==> src/rtl/lunar_pkg.sv <==
// Shared types and constants for the lunar-lander plant and its autopilot.
package lunar_pkg;

  localparam int NBITS_COMBUST = 8;
  localparam int NBITS_VELOCID = 12;
  localparam int NBITS_ALTURA  = 12;

  // Gravity term; must track the plant's value or the burn law drifts.
  localparam int ACEL_GRAVIT = 5;

  typedef enum logic [2:0] {
    IDLE    = 3'd0,
    COAST   = 3'd1,
    BRAKE   = 3'd2,
    LANDED  = 3'd3,
    CRASHED = 3'd4
  } ap_state_t;

endpackage

==> src/rtl/lunar_burn_law.sv <==
// Combinational burn law: chase a target descent speed proportional to altitude,
// saturated to the 7-bit command range and to the fuel left in the tank.
module lunar_burn_law
  import lunar_pkg::*;
#(
  parameter int TARGET_SHIFT = 3,
  parameter int V_TOUCH      = 2,
  parameter int MAX_BURN     = 127
) (
  input  logic        [NBITS_ALTURA-1:0]  altura,
  input  logic signed [NBITS_VELOCID-1:0] velocidade,
  input  logic        [NBITS_COMBUST-1:0] combustivel,
  output logic        [6:0]               burn
);

  // 14 bits covers the full range of altura>>shift, velocidade and the constants.
  localparam logic signed [13:0] VT_S  = 14'(V_TOUCH);
  localparam logic signed [13:0] AG_S  = 14'(ACEL_GRAVIT);
  localparam logic signed [13:0] MAX_S = 14'(MAX_BURN);

  logic signed [13:0] alt_sh, v_target, vel_s, fuel_s, raw, lim;

  assign alt_sh   = $signed({2'b00, altura >> TARGET_SHIFT});
  assign vel_s    = {{2{velocidade[NBITS_VELOCID-1]}}, velocidade};
  assign fuel_s   = $signed({6'b0, combustivel});
  assign v_target = -alt_sh - VT_S;
  assign raw      = v_target - vel_s + AG_S;

  // Positive error only: the engine cannot push the lander downward.
  always_comb begin
    burn = '0;
    lim  = raw;
    if (raw > 14'sd0) begin
      if (lim > MAX_S)  lim = MAX_S;
      if (lim > fuel_s) lim = fuel_s;
      burn = lim[6:0];
    end
  end

endmodule

==> src/rtl/lunar_autopilot.sv <==
// Closed-loop autopilot: phase FSM (idle/coast/brake/touchdown) driving a
// registered burn command, touchdown verdict flags and a burn accumulator.
module lunar_autopilot
  import lunar_pkg::*;
#(
  parameter int ALT_BRAKE    = 200,
  parameter int V_COAST_MAX  = 80,
  parameter int TARGET_SHIFT = 3,
  parameter int V_TOUCH      = 2,
  parameter int V_SAFE       = 10,
  parameter int MAX_BURN     = 127
) (
  input  logic                            clk_2,
  input  logic                            reset,
  input  logic                            enable,
  input  logic        [NBITS_ALTURA-1:0]  altura,
  input  logic signed [NBITS_VELOCID-1:0] velocidade,
  input  logic        [NBITS_COMBUST-1:0] combustivel,
  output logic        [6:0]               decr_combust,
  output ap_state_t                       state,
  output logic                            landed,
  output logic                            crashed,
  output logic                            fuel_out,
  output logic        [15:0]              burn_total
);

  localparam logic        [NBITS_ALTURA-1:0]  ALT_BRAKE_U = NBITS_ALTURA'(ALT_BRAKE);
  localparam logic signed [NBITS_VELOCID-1:0] V_COAST_NEG = NBITS_VELOCID'(-V_COAST_MAX);
  localparam logic signed [NBITS_VELOCID-1:0] V_SAFE_NEG  = NBITS_VELOCID'(-V_SAFE);

  logic [6:0]  burn;
  logic [16:0] bt_sum;

  lunar_burn_law #(
    .TARGET_SHIFT(TARGET_SHIFT),
    .V_TOUCH     (V_TOUCH),
    .MAX_BURN    (MAX_BURN)
  ) u_burn_law (
    .altura     (altura),
    .velocidade (velocidade),
    .combustivel(combustivel),
    .burn       (burn)
  );

  // Accumulates the command already on the output, so it trails it by a cycle.
  assign bt_sum = {1'b0, burn_total} + {10'b0, decr_combust};

  // Phase FSM with registered command, sticky verdict flags and burn total.
  always_ff @(posedge clk_2) begin
    if (reset) begin
      state        <= IDLE;
      decr_combust <= '0;
      landed       <= 1'b0;
      crashed      <= 1'b0;
      fuel_out     <= 1'b0;
      burn_total   <= '0;
    end else begin
      burn_total   <= bt_sum[16] ? 16'hFFFF : bt_sum[15:0];
      decr_combust <= '0;
      case (state)
        IDLE: begin
          // No touchdown check while disengaged, even sitting at altura==0.
          if (enable) state <= COAST;
        end
        COAST, BRAKE: begin
          if (combustivel == '0 && altura != '0) fuel_out <= 1'b1;
          // Touchdown outranks disengage and phase changes.
          if (altura == '0) begin
            if (velocidade >= V_SAFE_NEG) begin
              state  <= LANDED;
              landed <= 1'b1;
            end else begin
              state   <= CRASHED;
              crashed <= 1'b1;
            end
          end else if (!enable) begin
            state <= IDLE;
          end else if (state == COAST) begin
            if (altura <= ALT_BRAKE_U || velocidade < V_COAST_NEG) state <= BRAKE;
          end else begin
            decr_combust <= burn;
          end
        end
        LANDED, CRASHED: ;
        default: state <= IDLE;
      endcase
    end
  end

endmodule
==> config.mk <==
export PLATFORM = ihp-sg13g2
export DESIGN_NAME = lunar_autopilot
export DESIGN_NICKNAME = d
export VERILOG_FILES = /design/src/rtl/lunar_pkg.sv /design/src/rtl/lunar_burn_law.sv /design/src/rtl/lunar_autopilot.sv
export SDC_FILE = /design/constraint.sdc
export NUM_CORES = 1
export LEC_CHECK = 0
export BUFFER_PORTS_ARGS = -buffer_cell sg13g2_buf_2
export CAP_MARGIN = 0
export CORE_UTILIZATION = 35
export DETAILED_ROUTE_END_ITERATION = 10
export SLEW_MARGIN = 20
export SYNTH_ARGS = -nofsm -noshare
export SYNTH_HDL_FRONTEND = slang
export SYNTH_SLANG_ARGS = --single-unit
==> constraint.sdc <==
create_clock -name clk_2 -period 2.65 [get_ports clk_2]
set_input_delay 0.265 -clock clk_2 [delete_from_list [all_inputs] [get_ports clk_2]]
set_output_delay 0.265 -clock clk_2 [all_outputs]
set_load 0.005 [all_outputs]
==> results of run 1 <==
==> Yosys cell counts (all sizes together) <==
cell type,number,share of area
a22oi,8,0.016
nor2,40,0.055
nand3b,2,0.0046
and2,11,0.018
a221oi,13,0.034
or4,3,0.0082
nor4,11,0.026
a21oi,47,0.080
nand3,12,0.020
nand2b,7,0.013
xor2,11,0.029
dfrbpq,29,0.26
nor2b,9,0.015
a21o,9,0.021
and3,7,0.016
inv,25,0.025
nand4,5,0.0099
mux2,8,0.027
nor3,18,0.031
o21ai,30,0.049
and4,3,0.0079
or3,3,0.0072
nand2,28,0.038
tiehi,1,0.0013
buf,35,0.12
xnor2,22,0.058
or2,11,0.018
==> state kept, by name (all words and copies together) (netlist names) <==
signal,flops
burn_total,16
decr_combust,7
state,3
crashed,1
fuel_out,1
landed,1
==> power breakdown <==
group	internal, mW	switching (mW)
Combinational	0.101	0.144
Clock	0.127	0.100
Sequential	0.596	0.00246
==> worst max path at each step <==
stage	slack (ps)	from	end
2_1_floorplan	60	velocidade[1]	decr_combust[6]
3_3_place_gp	40	velocidade[7]	decr_combust[6]
3_5_place_dp	-60	velocidade[1]	decr_combust[4]
5_1_grt	20	velocidade[7]	decr_combust[4]
6_report	210	velocidade[7]	decr_combust[3]
4_1_cts	170	velocidade[1]	decr_combust[4]
==> placed cells by master (no fill, tap or decap), types with 17 or more instances in the layout <==
master / instances
buf_2: 64
buf_1: 29
nand2_1: 27
nor3_1: 17
o21ai_1: 30
xnor2_1: 22
tiehi: 29
inv_1: 27
dfrbpq_1: 29
a21oi_1: 44
nor2_1: 37
==> per-stage QoR <==
step / setup WS [ps] / total power [mW] / hold WS, ps / cell area, sq um / util
floorplan: 64.4 / 0.815 / 269 / 5720 / -
global placement: 38.6 / 0.841 / 285 / 5880 / 0.390
detailed placement: -63.0 / 0.845 / 287 / 5880 / 0.390
CTS: 165 / 1.07 / 187 / 6030 / 0.399
global route: 24.7 / 1.12 / 181 / 6050 / 0.400
finish: 211 / 1.07 / 197 / 6050 / 0.400
==> worst reg2reg max path, delay by kind of cell (launching register included) <==
kind	cells	stage delay, ps
AO/OA/AOI/OAI	7	920
AND/OR/NAND/NOR	6	880
flip-flops	1	230
buffers and inverters	1	160
==> cell families (layout without fill, tap and decap cells) <==
group	count (synthesis)	in the layout
flip-flops	29	29
multiplexers	8	8
other	1	29
AO/OA/AOI/OAI	107	107
buffers and inverters	60	131
XOR/XNOR	33	33
AND/OR/NAND/NOR	170	170
==> timing repair <==
action | CTS | global route
endpoints found under the setup margin | 0 | 6
hold buffers | 0 | 0
setup buffers | 0 | 2
==> final cells by class <==
type | count | area share
Multi-Input combinational cell | 318 | 0.548
Sequential cell | 29 | 0.235
Timing Repair Buffer | 94 | 0.135
Tie cell | 29 | 0.0348
Inverter | 25 | 0.0228
Clock buffer | 9 | 0.0216
Clock inverter | 3 | 0.00270
==> layer usage <==
layer   GRT usage  part of all wire
Metal5          0                 0
Metal2      0.144              0.54
Metal4          0             0.021
Metal3     0.0884              0.44
==> run_summary.xml, run 1 <==
<?xml version="1.0" encoding="UTF-8"?>
<metrics>
  <group name="synth">
    <metric name="synthesis.instances" unit="">408</metric>
    <metric name="combinational_family_with_the_most_area_after_synthesis" unit="">simple AND/OR/NAND/NOR gates</metric>
    <metric name="synth_sequential_area_ratio" unit="">0.258</metric>
    <metric name="synth-seq-cells" unit="">29</metric>
    <metric name="synth.mux.area_fraction" unit="">0.0270</metric>
    <metric name="synth-xor-area-share" unit="">0.0868</metric>
    <metric name="synth.avg_cell_area" unit="sq um">13.5</metric>
    <metric name="cell_area_after_synthesis" unit="sq um">5520</metric>
    <metric name="synth.lib_cells_used.distinct" unit="">43</metric>
    <metric name="compound_gate_portion_of_the_synthesized_area" unit="">0.201</metric>
    <metric name="yosys_warnings" unit="">1</metric>
    <metric name="synth_simple_gate_area_frac" unit="">0.286</metric>
  </group>
  <group name="die">
    <metric name="die_width" unit="um">161</metric>
    <metric name="effective_utilization_at_floorplan" unit="">0.365</metric>
    <metric name="number_of_tap_cells_added_at_floorplan" unit="">0</metric>
    <metric name="boundaryPins" unit="">64</metric>
    <metric name="fp.coreArea" unit="sq um">15100</metric>
    <metric name="rows" unit="">32</metric>
    <metric name="dieArea" unit="sq um">25800</metric>
    <metric name="die_h" unit="um">161</metric>
  </group>
  <group name="drt">
    <metric name="post_detailed_route_drc_marker_count" unit="">0</metric>
    <metric name="drtPass1Iterations" unit="">4</metric>
    <metric name="routed_wl" unit="mm">10.9</metric>
    <metric name="initialDrtViolationCount" unit="">235</metric>
    <metric name="drt.antenna.violating_nets" unit="">0</metric>
    <metric name="wl_per_cell" unit="um">21.5</metric>
    <metric name="routed_via_density" unit="">5.91</metric>
    <metric name="wl_metal2" unit="mm">5.84</metric>
    <metric name="vias" unit="">2996</metric>
    <metric name="dr_wl_metal3" unit="mm">4.84</metric>
    <metric name="wl_metal4" unit="um">228</metric>
  </group>
  <group name="global_route">
    <metric name="globalRouteOverflowTotal" unit="">0</metric>
    <metric name="grt_pass1_vias" unit="">2959</metric>
    <metric name="grt_start_max_net_pins" unit="">9</metric>
    <metric name="grt_pass1_wl" unit="mm">17.3</metric>
    <metric name="grt_use_total" unit="">0.0564</metric>
    <metric name="antenna_found_initial" unit="">0</metric>
  </group>
  <group name="final_layout">
    <metric name="stdcell_count" unit="">507</metric>
    <metric name="multiInputGateArea" unit="sq um">3310</metric>
    <metric name="filler_cell_count" unit="">1004</metric>
    <metric name="flip_flop_and_latch_area" unit="sq um">1420</metric>
    <metric name="area_growth" unit="%">9.61</metric>
    <metric name="finish.net_count" unit="">541</metric>
    <metric name="final_layout_size_suffix_gt1_frac" unit="">0.183</metric>
    <metric name="antenna_cells_inserted" unit="">0</metric>
  </group>
  <group name="timing">
    <metric name="setup_viol" unit="">0</metric>
    <metric name="worst_clock_skew" unit="ps">4.28</metric>
    <metric name="final.period_utilization" unit="">0.920</metric>
    <metric name="timing.setup.tns" unit="ps">0</metric>
    <metric name="unrepaired_setup_endpoints_after_global_routing" unit="">false</metric>
    <metric name="finalHoldViolCount" unit="">0</metric>
    <metric name="worst_pin_slew" unit="ps">340</metric>
    <metric name="timing.final.max_slew_violations" unit="">0</metric>
    <metric name="final.min_clock_period" unit="ps">2440</metric>
    <metric name="drv_fanout" unit="">0</metric>
    <metric name="max-slew-margin-rel" unit="">0.865</metric>
    <metric name="fmaxAchievable" unit="MHz">410</metric>
  </group>
  <group name="clock_network">
    <metric name="root_buffer" unit="">buf_4</metric>
    <metric name="clock_tree.buffer_depth" unit="">2</metric>
    <metric name="cts_buffers" unit="">9</metric>
    <metric name="cts_tree" unit="">built</metric>
    <metric name="clock_latency" unit="ps">220</metric>
    <metric name="htree_levels" unit="">3</metric>
    <metric name="cts.reportedPaths.clkPinSlew" unit="ps">40</metric>
    <metric name="number_of_clock_sinks" unit="">29</metric>
    <metric name="cts.repair.resized" unit="">0</metric>
  </group>
  <group name="pwr">
    <metric name="ir_drop" unit="mV">3.67</metric>
    <metric name="power_density" unit="nW/um^2">177</metric>
    <metric name="leakage" unit="nW">581</metric>
  </group>
  <group name="run_status">
    <metric name="status" unit="">finished, final reports clean</metric>
  </group>
  <group name="worst_setup_path">
    <metric name="timing.rr.start" unit="">decr_combust[0]</metric>
    <metric name="timing.critical_path.from_type" unit="">input pin</metric>
    <metric name="setup.reg_to_reg.worst_slack" unit="ps">340</metric>
    <metric name="worst_setup_path_end_kind" unit="">flip-flop</metric>
    <metric name="reg2regPathDepth" unit="">14</metric>
    <metric name="worstPathBufferInverterCount" unit="">5</metric>
    <metric name="slowest_delay" unit="ps">220</metric>
    <metric name="path_delay_family" unit="">compound AO/OA/AOI/OAI gates</metric>
    <metric name="crit_top_cell" unit="">a221oi_1</metric>
    <metric name="worstPathArrival" unit="ps">2540</metric>
    <metric name="critical_path.reg2reg.endpoint" unit="">burn_total[2]</metric>
    <metric name="worstSetupPathDepth" unit="">16</metric>
    <metric name="path_class" unit="">input pin to flip-flop</metric>
    <metric name="critPathMaxFanout" unit="">8</metric>
    <metric name="critical_path_required" unit="ps">2750</metric>
    <metric name="crit_path_cell_trace" unit="">buf_2 &gt; xor2_1 &gt; nand4_1 &gt; a221oi_1 &gt; buf_2 &gt; buf_1 &gt; buf_1 &gt; nor2_1 &gt; a221oi_1 &gt; a221oi_1 &gt; a21o_2 &gt; a22oi_1 &gt; inv_1 &gt; nor4_2 &gt; a21oi_2 &gt; mux2_1</metric>
    <metric name="critical-path-slowest-cell" unit="">xor2_1</metric>
  </group>
  <group name="hold_path">
    <metric name="hold_path.class" unit="">input pin to flip-flop</metric>
    <metric name="hold-path-endpoint" unit="">burn_total[13]</metric>
    <metric name="worst_hold_path.num_cells" unit="">2</metric>
    <metric name="hp-start" unit="">reset</metric>
  </group>
  <group name="placed_design">
    <metric name="place.gp.congestion" unit="">0.506</metric>
    <metric name="place.detailed.instances" unit="">493</metric>
    <metric name="placement.io_buffers" unit="">63</metric>
    <metric name="place.detailed.hpwl" unit="mm">9.13</metric>
  </group>
  <group name="run">
    <metric name="max-cap-violations" unit="">0</metric>
  </group>
</metrics>
(Power assumes the default switching activity.)
==> run 2: changes to the inputs <==
--- a/config.mk
+++ b/config.mk
@@ -5,6 +5,7 @@
 export SDC_FILE = /design/constraint.sdc
 export NUM_CORES = 1
 export LEC_CHECK = 0
+export ABC_AREA = 1
 export BUFFER_PORTS_ARGS = -buffer_cell sg13g2_buf_2
 export CAP_MARGIN = 0
 export CORE_UTILIZATION = 35
==> run 2 against run 1 <==
  * Worst hold slack improved by 28 ps
  * Largest power group unchanged
  * Largest cell class unchanged
  * Fmax up 1.2%
  * Clock-buffer cell count unchanged
==> run_summary.xml, run 2 <==
<?xml version="1.0" encoding="UTF-8"?>
<metrics>
  <group name="pwr">
    <metric name="leakage" unit="nW">443</metric>
    <metric name="power_density" unit="nW/um^2">224</metric>
    <metric name="ir_drop" unit="mV">2.92</metric>
  </group>
  <group name="final_layout">
    <metric name="flip_flop_and_latch_area" unit="sq um">1420</metric>
    <metric name="multiInputGateArea" unit="sq um">2700</metric>
    <metric name="area_growth" unit="%">22.3</metric>
    <metric name="layout_top_registers" unit="">burn_total (16), decr_combust (7), state (3)</metric>
    <metric name="final_cell_mix" unit="">65 x buf_2, 61 x nand2_1, 49 x inv_1</metric>
    <metric name="finish.net_count" unit="">503</metric>
    <metric name="antenna_cells_inserted" unit="">0</metric>
    <metric name="registers.top_by_ff_count" unit="">burn_total</metric>
    <metric name="largest_register_ff_count" unit="">16</metric>
    <metric name="final_layout_size_suffix_gt1_frac" unit="">0.237</metric>
    <metric name="layout.cells.most_common" unit="">buf_2</metric>
    <metric name="filler_cell_count" unit="">810</metric>
  </group>
  <group name="worst_setup_path">
    <metric name="critPathMaxFanout" unit="">8</metric>
    <metric name="path_class" unit="">input pin to flip-flop</metric>
    <metric name="timing.critical_path.from_type" unit="">input pin</metric>
    <metric name="worstPathArrival" unit="ps">2500</metric>
    <metric name="critical_path_required" unit="ps">2740</metric>
    <metric name="path_delay_family" unit="">simple AND/OR/NAND/NOR gates</metric>
    <metric name="worstPathBufferInverterCount" unit="">4</metric>
    <metric name="critical-path-slowest-cell" unit="">nand2_2</metric>
    <metric name="crit_top_cell" unit="">nand2_2</metric>
    <metric name="slowest_delay" unit="ps">190</metric>
    <metric name="worst_setup_path_end_kind" unit="">flip-flop</metric>
  </group>
  <group name="timing">
    <metric name="setup_viol" unit="">0</metric>
    <metric name="fmaxAchievable" unit="MHz">415</metric>
    <metric name="worst_pin_slew" unit="ps">248</metric>
    <metric name="timing.setup.tns" unit="ps">0</metric>
    <metric name="unrepaired_setup_endpoints_after_global_routing" unit="">false</metric>
    <metric name="timing.final.max_slew_violations" unit="">0</metric>
    <metric name="drv_fanout" unit="">0</metric>
    <metric name="final.period_utilization" unit="">0.909</metric>
    <metric name="worst_clock_skew" unit="ps">5.66</metric>
    <metric name="hold_slack" unit="ps">225</metric>
    <metric name="finalHoldViolCount" unit="">0</metric>
    <metric name="max-slew-margin-rel" unit="">0.901</metric>
    <metric name="final.min_clock_period" unit="ps">2410</metric>
  </group>
  <group name="drt">
    <metric name="vias" unit="">2417</metric>
    <metric name="dr_wl_metal3" unit="mm">4.01</metric>
    <metric name="drt.antenna.violating_nets" unit="">0</metric>
    <metric name="routed_via_density" unit="">5.15</metric>
    <metric name="wl_metal4" unit="um">187</metric>
    <metric name="initialDrtViolationCount" unit="">129</metric>
    <metric name="post_detailed_route_drc_marker_count" unit="">0</metric>
    <metric name="routed_wl" unit="mm">8.63</metric>
    <metric name="wl_per_cell" unit="um">18.4</metric>
    <metric name="drtPass1Iterations" unit="">6</metric>
    <metric name="wl_metal2" unit="mm">4.44</metric>
  </group>
  <group name="synth">
    <metric name="synth_sequential_area_ratio" unit="">0.322</metric>
    <metric name="ys.flop_type" unit="">dfrbpq_1</metric>
    <metric name="ys_top_cells_by_area" unit="">dfrbpq_1 32%, nand2_1 10%, xor2_1 6.6%</metric>
    <metric name="synth.avg_cell_area" unit="sq um">12.3</metric>
    <metric name="synth.lib_cells_used.distinct" unit="">29</metric>
    <metric name="yosys_warnings" unit="">1</metric>
    <metric name="synth.most_common_cell" unit="">nand2_1</metric>
    <metric name="cell_types_with_the_highest_counts_after_synthesis" unit="">61 x nand2_1, 46 x inv_1, 31 x a21oi_1</metric>
    <metric name="synth_top_cell_by_area" unit="">dfrbpq_1</metric>
    <metric name="cell_area_after_synthesis" unit="sq um">4420</metric>
    <metric name="synthesis.instances" unit="">359</metric>
    <metric name="synth-seq-cells" unit="">29</metric>
    <metric name="share_of_the_synthesized_area_in_the_top_cell_type" unit="">0.322</metric>
  </group>
  <group name="clock_network">
    <metric name="number_of_clock_sinks" unit="">29</metric>
    <metric name="root_buffer" unit="">buf_4</metric>
    <metric name="htree_levels" unit="">3</metric>
    <metric name="cts_tree" unit="">built</metric>
    <metric name="cts_buffers" unit="">9</metric>
    <metric name="clock_latency" unit="ps">210</metric>
    <metric name="cts.reportedPaths.clkPinSlew" unit="ps">40</metric>
    <metric name="clock_tree.buffer_depth" unit="">2</metric>
  </group>
  <group name="placed_design">
    <metric name="placement.io_buffers" unit="">63</metric>
    <metric name="place.gp.congestion" unit="">0.550</metric>
    <metric name="place.detailed.hpwl" unit="mm">7.52</metric>
  </group>
  <group name="die">
    <metric name="fp.coreArea" unit="sq um">12300</metric>
    <metric name="number_of_tap_cells_added_at_floorplan" unit="">0</metric>
    <metric name="rows" unit="">29</metric>
    <metric name="effective_utilization_at_floorplan" unit="">0.360</metric>
    <metric name="die_width" unit="um">147</metric>
    <metric name="dieArea" unit="sq um">21700</metric>
    <metric name="die_h" unit="um">147</metric>
    <metric name="boundaryPins" unit="">64</metric>
  </group>
  <group name="global_route">
    <metric name="grt_pass1_vias" unit="">2510</metric>
    <metric name="grt_pass1_wl" unit="mm">14.2</metric>
    <metric name="antenna_found_initial" unit="">0</metric>
    <metric name="globalRouteOverflowTotal" unit="">0</metric>
    <metric name="grt_start_max_net_pins" unit="">9</metric>
    <metric name="grt_use_total" unit="">0.0559</metric>
  </group>
  <group name="hold_path">
    <metric name="hold_path.class" unit="">input pin to flip-flop</metric>
  </group>
  <group name="run_status">
    <metric name="status" unit="">finished, final reports clean</metric>
  </group>
  <group name="run">
    <metric name="max-cap-violations" unit="">0</metric>
  </group>
</metrics>
==> run 2: cell count changes after synthesis, sizes merged, moves of 8 or more <==
cell / previous run / this run
inv: 25 / 47
buf: 35 / 4
xor2: 11 / 20
nor3: 18 / 6
nand3: 12 / 29
a21oi: 47 / 32
or2: 11 / 1
o21ai: 30 / 14
nand2: 28 / 80
mux2: 8 / 0
a221oi: 13 / 0
==> run 2: area by class of cell <==
| class | instances | area share |
|---|---|---|
| Clock buffer | 9 | 0.0242 |
| Sequential cell | 29 | 0.263 |
| Clock inverter | 3 | 0.00302 |
| Multi-Input combinational cell | 278 | 0.501 |
| Inverter | 47 | 0.0477 |
| Timing Repair Buffer | 74 | 0.123 |
| Tie cell | 29 | 0.0390 |
==> run 2: cell families after synthesis <==
logic type	after synthesis	share of synthesized area
XOR/XNOR	38	0.125
AO/OA/AOI/OAI	51	0.110
flip-flops	29	0.322
AND/OR/NAND/NOR	189	0.372
buffers and inverters	51	0.0702
other	1	0.00164
==> run 2: repair_timing <==
item,4_1_cts,5_1_grt
hold buffers,0,0
setup buffers,0,2
gates resized for setup,0,7
endpoints found under the setup margin,0,12
hold endpoints to repair,0,0
==> run 2: stage by stage <==
stage | power, mW | area, sq um | util | cells | setup slack [ps]
global route | 1.29 | 5400 | 0.441 | 469 | 3.75
finish | 1.21 | 5400 | 0.441 | 469 | 240
CTS | 1.22 | 5360 | 0.437 | 467 | 148
global placement | 0.981 | 5210 | 0.425 | 455 | 91.9
floorplan | 0.898 | 4620 | - | 387 | 342
detailed placement | 0.989 | 5210 | 0.425 | 455 | 31.7
==> run 2: metal layers <==
metal	GRT usage	vias to the layer above	share of wire
Metal1	-	1350	-
Metal5	0	-	0
Metal2	0.134	1025	0.51
Metal4	0	0	0.022
Metal3	0.0937	42	0.46
==> run 2: worst paths after layout <==
| path | from | to | slack [ps] | cells after the start |
|---|---|---|---|---|
| setup / recovery | altura[4] | decr_combust[6] | 240 | 29 |
| hold / removal | reset | crashed | 230 | 2 |
| setup reg to reg | burn_total[1] | burn_total[8] | 290 | 24 |
| hold reg to reg | landed | landed | 290 | 2 |
==> run 2: power breakdown <==
part,switching [mW],total [mW],internal (mW)
combinational,0.190,0.346,0.156
sequential,0.0151,0.637,0.622
clock,0.0997,0.227,0.127
